--- src/rtl/bcd_scan_display_if.sv ---
// Load/result bus between the calculator result register and the BCD display stage.
interface bcd_scan_display_if #(
  parameter int WIDTH  = 10,
  parameter int DIGITS = 4
);
  // Handshake: value is taken on a clock edge where value_valid=1 and busy=0.
  // A strobe seen while busy=1 is dropped, not queued. bcd/overflow change only
  // on the edge that drops busy.
  logic [WIDTH-1:0]    value;
  logic                value_valid;
  logic                busy;
  logic [4*DIGITS-1:0] bcd;
  logic                overflow;

  modport master (output value, value_valid, input busy, bcd, overflow);
  modport slave  (input value, value_valid, output busy, bcd, overflow);
endinterface

--- src/rtl/bcd_scan_display.sv ---
// Binary to packed BCD (sequential double-dabble) plus a multiplexed common-anode 7-segment driver.
// Optional feature macro: LEADING_ZERO_BLANK_EN blanks digits above the most significant nonzero digit.
module bcd_scan_display #(
  parameter int WIDTH    = 10,
  parameter int DIGITS   = 4,
  parameter int SCAN_DIV = 10
) (
  input  logic                clk_in,
  input  logic                rst_n,
  bcd_scan_display_if.slave   bus,
  output logic [6:0]          seg,
  output logic [DIGITS-1:0]   digit_en,
  output logic [1:0]          state_dbg
);

  localparam int BCD_W = 4 * DIGITS;
  localparam int CNT_W = $clog2(WIDTH + 1);
  localparam int IDX_W = (DIGITS > 1) ? $clog2(DIGITS) : 1;
  localparam logic [31:0]      MAX_VAL  = 32'(10 ** DIGITS - 1);
  localparam logic [CNT_W-1:0] BITS     = CNT_W'(WIDTH);
  localparam logic [IDX_W-1:0] LAST_IDX = IDX_W'(DIGITS - 1);
  localparam logic [6:0]       SEG_DASH  = 7'b0111111;
  localparam logic [6:0]       SEG_BLANK = 7'h7F;

  typedef enum logic [1:0] {
    S_IDLE  = 2'd0,
    S_SHIFT = 2'd1,
    S_DONE  = 2'd2
  } state_t;

  state_t state, state_nx;

  logic [WIDTH-1:0]       value_reg;
  logic [BCD_W-1:0]       scratch;
  logic [BCD_W-1:0]       adj;
  logic [BCD_W+WIDTH-1:0] shift_w;
  logic [CNT_W-1:0]       bit_cnt;
  logic                   ovf_hold;
  logic [BCD_W-1:0]       bcd_q;
  logic                   ovf_q;
  logic                   busy_q;
  logic [SCAN_DIV-1:0]    scan_cnt;
  logic [IDX_W-1:0]       digit_idx;
  logic [3:0]             nibble;

  always_ff @(posedge clk_in or negedge rst_n) begin
    if (!rst_n) state <= S_IDLE;
    else        state <= state_nx;
  end

  always_comb begin
    state_nx = state;
    case (state)
      S_IDLE:  if (bus.value_valid) state_nx = S_SHIFT;
      S_SHIFT: if (bit_cnt == CNT_W'(1)) state_nx = S_DONE;
      S_DONE:  state_nx = S_IDLE;
      default: state_nx = S_IDLE;
    endcase
  end

  // Add-3 correction on every nibble before the shift; the top bit shifted out
  // of the scratch is a carry worth 10**DIGITS and is intentionally dropped.
  always_comb begin
    adj = scratch;
    for (int i = 0; i < DIGITS; i++) begin
      adj[4*i +: 4] = (scratch[4*i +: 4] >= 4'd5) ? scratch[4*i +: 4] + 4'd3
                                                  : scratch[4*i +: 4];
    end
  end

  assign shift_w = {adj[BCD_W-2:0], value_reg, 1'b0};

  always_ff @(posedge clk_in or negedge rst_n) begin
    if (!rst_n) begin
      value_reg <= '0;
      scratch   <= '0;
      bit_cnt   <= '0;
      ovf_hold  <= 1'b0;
      bcd_q     <= '0;
      ovf_q     <= 1'b0;
      busy_q    <= 1'b0;
    end else begin
      case (state)
        S_IDLE: begin
          if (bus.value_valid) begin
            value_reg <= bus.value;
            scratch   <= '0;
            bit_cnt   <= BITS;
            ovf_hold  <= (32'(bus.value) > MAX_VAL);
            busy_q    <= 1'b1;
          end
        end
        S_SHIFT: begin
          scratch   <= shift_w[BCD_W+WIDTH-1:WIDTH];
          value_reg <= shift_w[WIDTH-1:0];
          bit_cnt   <= bit_cnt - CNT_W'(1);
        end
        S_DONE: begin
          bcd_q  <= scratch;
          ovf_q  <= ovf_hold;
          busy_q <= 1'b0;
        end
        default: ;
      endcase
    end
  end

  always_ff @(posedge clk_in or negedge rst_n) begin
    if (!rst_n) begin
      scan_cnt  <= '0;
      digit_idx <= '0;
    end else begin
      scan_cnt <= scan_cnt + 1'b1;
      if (&scan_cnt) begin
        digit_idx <= (digit_idx == LAST_IDX) ? '0 : digit_idx + 1'b1;
      end
    end
  end

  function automatic logic [6:0] seg_code(input logic [3:0] n);
    case (n)
      4'd0:    seg_code = 7'b1000000;
      4'd1:    seg_code = 7'b1111001;
      4'd2:    seg_code = 7'b0100100;
      4'd3:    seg_code = 7'b0110000;
      4'd4:    seg_code = 7'b0011001;
      4'd5:    seg_code = 7'b0010010;
      4'd6:    seg_code = 7'b0000010;
      4'd7:    seg_code = 7'b1111000;
      4'd8:    seg_code = 7'b0000000;
      4'd9:    seg_code = 7'b0010000;
      default: seg_code = SEG_BLANK;
    endcase
  endfunction

  assign nibble = bcd_q[{digit_idx, 2'b00} +: 4];

  // seg and digit_en both derive from digit_idx, so they switch on the same edge.
  always_comb begin
    seg = seg_code(nibble);
`ifdef LEADING_ZERO_BLANK_EN
    if ((digit_idx != '0) && ((bcd_q >> {digit_idx, 2'b00}) == '0)) seg = SEG_BLANK;
`endif
    if (ovf_q) seg = SEG_DASH;
  end

  assign digit_en     = ~(DIGITS'(1) << digit_idx);
  assign bus.busy     = busy_q;
  assign bus.bcd      = bcd_q;
  assign bus.overflow = ovf_q;
  assign state_dbg    = state;

endmodule

--- src/flat_wrapper.sv ---
// flat-port wrapper written by rule: the top's interface ports become plain ports
module bcd_scan_display_flat 
#(
  parameter int WIDTH    = 10,
  parameter int DIGITS   = 4,
  parameter int SCAN_DIV = 10
)
  (clk_in, rst_n, seg, digit_en, state_dbg, bus_value, bus_value_valid, bus_busy, bus_bcd, bus_overflow);
  bcd_scan_display_if #(.WIDTH(WIDTH), .DIGITS(DIGITS)) bus_i ();
  input  logic clk_in;
  input  logic rst_n;
  output logic [6:0] seg;
  output logic [DIGITS-1:0] digit_en;
  output logic [1:0] state_dbg;
  input wire logic [$bits(bus_i.value)-1:0] bus_value;
  input wire logic [$bits(bus_i.value_valid)-1:0] bus_value_valid;
  output wire logic [$bits(bus_i.busy)-1:0] bus_busy;
  output wire logic [$bits(bus_i.bcd)-1:0] bus_bcd;
  output wire logic [$bits(bus_i.overflow)-1:0] bus_overflow;
  assign bus_i.value = bus_value;
  assign bus_i.value_valid = bus_value_valid;
  assign bus_busy = bus_i.busy;
  assign bus_bcd = bus_i.bcd;
  assign bus_overflow = bus_i.overflow;
  bcd_scan_display #(.WIDTH(WIDTH), .DIGITS(DIGITS), .SCAN_DIV(SCAN_DIV)) u_core (.clk_in(clk_in), .rst_n(rst_n), .bus(bus_i), .seg(seg), .digit_en(digit_en), .state_dbg(state_dbg));
endmodule
--- config.mk ---
export PLATFORM = ihp-sg13g2
export DESIGN_NAME = bcd_scan_display_flat
export DESIGN_NICKNAME = d
export VERILOG_FILES = /design/src/rtl/bcd_scan_display_if.sv /design/src/rtl/bcd_scan_display.sv /design/src/flat_wrapper.sv
export SDC_FILE = /design/constraint.sdc
export NUM_CORES = 1
export LEC_CHECK = 0
export ABC_AREA = 0
export BUFFER_PORTS_ARGS = -buffer_cell sg13g2_buf_2
export CAP_MARGIN = 40
export CORE_UTILIZATION = 55
export DETAILED_ROUTE_END_ITERATION = 16
export GPL_ROUTABILITY_DRIVEN = 0
export PLACE_DENSITY_LB_ADDON = 0.08
export SLEW_MARGIN = 20
export SYNTH_ARGS = -nofsm -noshare
export SYNTH_HDL_FRONTEND = slang
export SYNTH_SLANG_ARGS = --single-unit
--- constraint.sdc ---
create_clock -name clk_in -period 1.3 [get_ports clk_in]
set_input_delay 0.13 -clock clk_in [delete_from_list [all_inputs] [get_ports clk_in]]
set_output_delay 0.13 -clock clk_in [all_outputs]
set_load 0.05 [all_outputs]
==> run metrics, run 1 <==
Wirelength per Cell=23.79 um; WHS Endpoint=u_core.value_reg[6]; Yosys cell types=27; syn_nets=a little over 300; vias in the first global route=between 2000 and 2500; final hold viol count=0; Period minus WS final=about 1500 ps; xor and xnor area share after synthesis=about 3.8%; Yosys top cell area share=a little under three fifths; Worst Setup Start Kind=register; Layout area overhead=23.37%; Die ar.=~0.018 mm2; top-count cell post-synth=dfrbpq_1; CTS buffer count=17; CTS tree=built; first-pass GRT wire length=around 15000 um; PwrDens=1085 mW/mm2; Final Max Tran Viols=0; unrepaired setup endpoints after global routing=true; GRT Overall Usage=roughly 7.3%; Num Clock Sinks=a little over 60; Synth area leaders=dfrbpq_1 (55%), mux2_1 (5.7%), o21ai_1 (5.5%); core region area=around 0.0093 mm2; Die Span Y=134.2 um; Period Utilization, post-route=115.7%; R2R Setup Slk=between 200 and 300 ps; Hold Crit Class=in2reg; Synth Register Bits=61; status=finished with violations; Root Buffer=buf_4; vias after detailed routing=roughly 2400; Starting Density=between 50% and 60%; failing checks=max-fanout violations, negative setup slack; Power Total=a little over 7 mW; largest family of logic cells by synthesized area=simple AND/OR/NAND/NOR gates; drt via density=5.980; Final Cell Area=0.006675 mm2; multiplexer area fraction after synthesis=between 8 and 9%; n_taps=0; # IOs=44; Placed Instances=about 360; Avg Synthesized Cell Area=18.40 um2; NumNets Final=407; post-DP HPWL=slightly below 7000 um; placed cell areas=0.005926 mm2; Max-slew headroom=~92%; YS warnings=1; Worst-Margin Slew=a little under 200 ps; worst setup margin=-204.3 ps; hold path cells=3; Crit Path Category=reg2out; Worst Skew=about 4.3 ps; leak pwr=between 200 and 250 nW; CP required=1170 ps; Final Non-Filler Cells=395; PortBufs=between 40 and 50; Max clock buf depth=2; Synth top cells by count=dfrbpq_1 (61), o21ai_1 (33), nand2_1 (26); clock latency on the worst-skew pair=between 300 and 400 ps; Synth area leader=dfrbpq_1; GRT overflow=0; crit path DAT=1370 ps; initial antenna violation count=0; drt first pass iters=4; Seq/Total Area, Yosys=a little under three fifths; post-route ant nets=0; DR iter-0 viols=190; CP max FO=5; MaxCap Viol Count=0; Max Clk Rate=around 660 MHz; largest net degree at the start of global routing=17; Mapped Area=about 0.0054 mm2; cells after synthesis=roughly 300; Remaining DRCs=0; Primary FF master, synth=dfrbpq_1; Inserted Diodes=0; Cell Rows=25; CP Capture Type=primary output; max-fanout violation count=1; DRT Wirelength=between 9000 and 10000 um; simple-gate share of the synthesized area=between 15 and 20%; H-tree Lvls=4; FF-to-FF End=u_core.scratch[9]; Die X=about 130 um; Setup-failing EPs final=7; pre-CTS setup slack=40.47 ps; reg-to-reg startpoint=u_core.state_dbg[0]; reg2reg path depth=6; CTS clk-pin slew, worst paths=~30 ps; area fraction in compound gates after synthesis=approximately an eighth; setup_tns=-1123 ps; share of cells above drive strength 1=about 22%; Peak VDD IR=approximately 7500 uV; launch point of the worst hold path=bus_value[6]
timing repair:
action / CTS / global route
endpoints found under the setup margin: 7 / 7
resized for setup: 16 / 16
hold endpoints to repair: 1 / 3
hold buffers: 1 / 3
pin swaps: 2 / 6
setup buffers: 9 / 4
kinds of logic after synthesis:
kind of cell              after synthesis
and+or+nand+nor                        98
buffers and inverters                  28
other                                   1
muxes                                  21
DFF                                    61
AOI/OAI and AO/OA                      71
xor gates and xnor gates               14
metal layers:
layer | wire [um] | vias up | part of all wire (%) | global-route usage [%]
Metal1 | - | 1264 | - | -
Metal2 | 4961 | 1057 | 53 | 17.65
Metal3 | 4249 | 41 | 45 | 12.19
Metal4 | 188 | 0 | 2.0 | 0
Metal5 | 0 | - | 0 | 0
cells in the final DEF (no fill, tap or decap), types with 10 or more instances in the layout:
master    Yosys  final
a21o_1       10     10
a21oi_1      20     18
and2_1       12     12
buf_1         8     32
buf_2         3     48
buf_8         2     24
dfrbpq_1     61     59
inv_1        14     16
mux2_1       17     17
nand2_1      26     24
nand2b_1     13     13
nor2_1       16     12
o21ai_1      33     33
xnor2_1      12     12
layout make-up:
class                           count  area, um2
Sequential cell                    61       2992
Fill cell                         411       2669
Multi-Input combinational cell    204       2224
Timing Repair Buffer               95      965.3
Clock buffer                       17      391.9
Inverter                           14      78.02
Clock inverter                      3      16.33
Tie cell                            1      7.258
metrics by stage:
stage / hold slack (ps) / util, %
finish: 21.47 / 71.44
global route: 5.612 / 71.44
CTS: 2.719 / 69.69
detailed placement: 276.8 / 63.42
global placement: 273.4 / 63.42
floorplan: 227.0 / -
power breakdown:
part	internal (mW)	switching [mW]	total, mW
Combinational	0.948	1.22	2.17
Sequential	3.29	0.348	3.63
Clock	0.931	0.506	1.44
worst max-delay path by stage:
| stage | startpoint | end | cells after the start |
|---|---|---|---|
| after detailed placement | u_core.digit_idx[1] | seg[5] | 5 |
| after floorplan | u_core.bus.bcd[13] | seg[6] | 4 |
| after global placement | u_core.digit_idx[1] | seg[5] | 5 |
| final | u_core.digit_idx[1] | seg[3] | 6 |
| after CTS | u_core.digit_idx[1] | seg[6] | 6 |
| after global routing | u_core.digit_idx[1] | seg[3] | 6 |
worst max-delay path, stage by stage, from the launching register on:
cell	delay, ps
dfrbpq_2	240
mux4_1	300
buf_1	100
nor2_2	100
a22oi_1	150
nand2_2	70
buf_8	90
Power figures use the tool's default switching activity.
==> run 2, diff against run 1 <==
--- a/config.mk
+++ b/config.mk
@@ -11,7 +11,9 @@
 export CORE_UTILIZATION = 55
 export DETAILED_ROUTE_END_ITERATION = 16
 export GPL_ROUTABILITY_DRIVEN = 0
+export MAX_ROUTING_LAYER = Metal4
 export PLACE_DENSITY_LB_ADDON = 0.08
+export SKIP_CTS_REPAIR_TIMING = 1
 export SLEW_MARGIN = 20
 export SYNTH_ARGS = -nofsm -noshare
 export SYNTH_HDL_FRONTEND = slang
==> run 2 against run 1 <==
Against the previous run: the run still ends with max-fanout violations, negative setup slack unresolved; sequential power about the same; cell count decreased by 1.3%; clock skew decreased by 0.75 ps; setup slack improved by 31 ps; wire length decreased by 2.8%; critical endpoint is now seg[5]; critical path type unchanged.
==> run metrics, run 2 (same netlist as run 1, synthesis figures left out) <==
CTS buffer count=17; Peak VDD IR=roughly 7400 uV; GRT overflow=0; unrepaired setup endpoints after global routing=true; crit path DAT=~1300 ps; share of cells above drive strength 1=between 20% and 30%; Crit Path Category=reg2out; post-route ant nets=0; largest net degree at the start of global routing=17; reg2reg path depth=6; PwrDens=~1100 mW/mm2; Max Clk Rate=~680 MHz; Period Utilization, post-route=113.4%; DRT Wirelength=a little over 9000 um; Placed Instances=between 300 and 400; MaxCap Viol Count=0; drt via density=about 6; clock latency on the worst-skew pair=approximately 320 ps; Worst-Margin Slew=between 200 and 250 ps; WHS Endpoint=u_core.value_reg[6]; Remaining DRCs=0; Max clock buf depth=2; launch point of the worst hold path=bus_value[6]; H-tree Lvls=4; Inserted Diodes=0; highest layer used for signal routing=Metal4; Cell Rows=25; Power Total=just over 7 mW; DR WL Metal3=approximately 4200 um; n_taps=0; R2R Setup Slk=between 200 and 300 ps; NumNets Final=between 400 and 500; drt first pass iters=4; Die Span Y=roughly 130 um; Num Clock Sinks=just over 60; final hold viol count=0; hold path cells=3; reg-to-reg startpoint=u_core.state_dbg[0]; CP max FO=6; filler cell count in the final layout=approximately 430; Worst Setup Start Kind=register; Layout area overhead=21.33%; GRT Overall Usage=under 10%; status=finished with violations; leak pwr=219.7 nW; CP required=approximately 1200 ps; initial antenna violation count=0; worst setup margin=-173.7 ps; PortBufs=42; DR iter-0 viols=181; core region area=~0.0093 mm2; # IOs=between 40 and 50; Hold Crit Class=in2reg; vias in the first global route=~2300; failing checks=max-fanout violations, negative setup slack; first-pass GRT wire length=about 14000 um; post-DP HPWL=between 6000 and 7000 um; Worst Skew=between 3 and 4 ps; vias after detailed routing=about 2400; Root Buffer=buf_4; Die ar.=between 0.015 and 0.02 mm2; Max-slew headroom=between 90% and 100%; Die X=134.2 um; CTS clk-pin slew, worst paths=roughly 30 ps; CP Capture Type=primary output; Wirelength per Cell=roughly 23 um; CTS tree=built; Final Non-Filler Cells=a little under 400; wire length on Metal2=roughly 4700 um; Metal4 wire len=approximately 260 um; FF-to-FF End=u_core.scratch[9]; commonest non-fill, non-tap cell in the layout=dfrbpq_1; Period minus WS final=about 1500 ps; Final Max Tran Viols=0; most frequent cells in the layout=dfrbpq_1 (59), buf_2 (45), o21ai_1 (33); Setup-failing EPs final=7; Starting Density=around 58%; max-fanout violation count=1
## run 2: changes by cell type in the layout (fill, tap and decap cells not counted), sizes merged
cell | previous run | this run
buf | 108 | 103
## run 2: worst max-delay path by stage
stage | end | start | cells after the start | slack, ps
2_1_floorplan | seg[6] | u_core.bus.bcd[13] | 4 | 6
3_3_place_gp | seg[5] | u_core.digit_idx[1] | 5 | 120
3_5_place_dp | seg[5] | u_core.digit_idx[1] | 5 | 40
4_1_cts | seg[5] | u_core.digit_idx[1] | 5 | -320
5_1_grt | seg[5] | u_core.digit_idx[1] | 5 | -240
6_report | seg[5] | u_core.digit_idx[1] | 5 | -170
## run 2: critical path, cell delays in order, from the launching register on
cell and delay, ps:
dfrbpq_2 240, mux4_1 320, buf_1 110, mux2_1 130
a21o_1 130, buf_8 100
## run 2: per-stage QoR
step	setup slack [ps]	area (um2)	hold slack, ps	TNS (ps)	util (%)
finish	-173.7	6565	24.77	-998.7	70.25
global route	-236.3	6565	5.271	-1485	70.25
CTS	-316.3	6334	-4.739	-1871	67.79
detailed placement	40.47	5926	276.8	0	63.42
global placement	115.9	5926	273.4	0	63.42
floorplan	6.330	5411	227.0	0	-
## run 2: routing by layer
metal   track usage [%]  up-vias
Metal4                0        0
Metal3            12.07       49
Metal2            17.00     1051
Metal5                -        -
Metal1                -     1250
## run 2: layout make-up
cell class / count / area, um2 / share of cell area [%]
sequential: 61 / 2992 / 45.58
multi-input combinational: 204 / 2208 / 33.64
timing repair buffer: 90 / 872.7 / 13.29
clock buffer: 17 / 391.9 / 5.970
inverter: 14 / 76.20 / 1.161
clock inverter: 3 / 16.33 / 0.2488
tie: 1 / 7.258 / 0.1106
## run 2: power by group
group	internal [mW]	switching, mW
sequential	3.29	0.348
combinational	0.869	1.19
clock	0.930	0.505
total	5.09	2.04
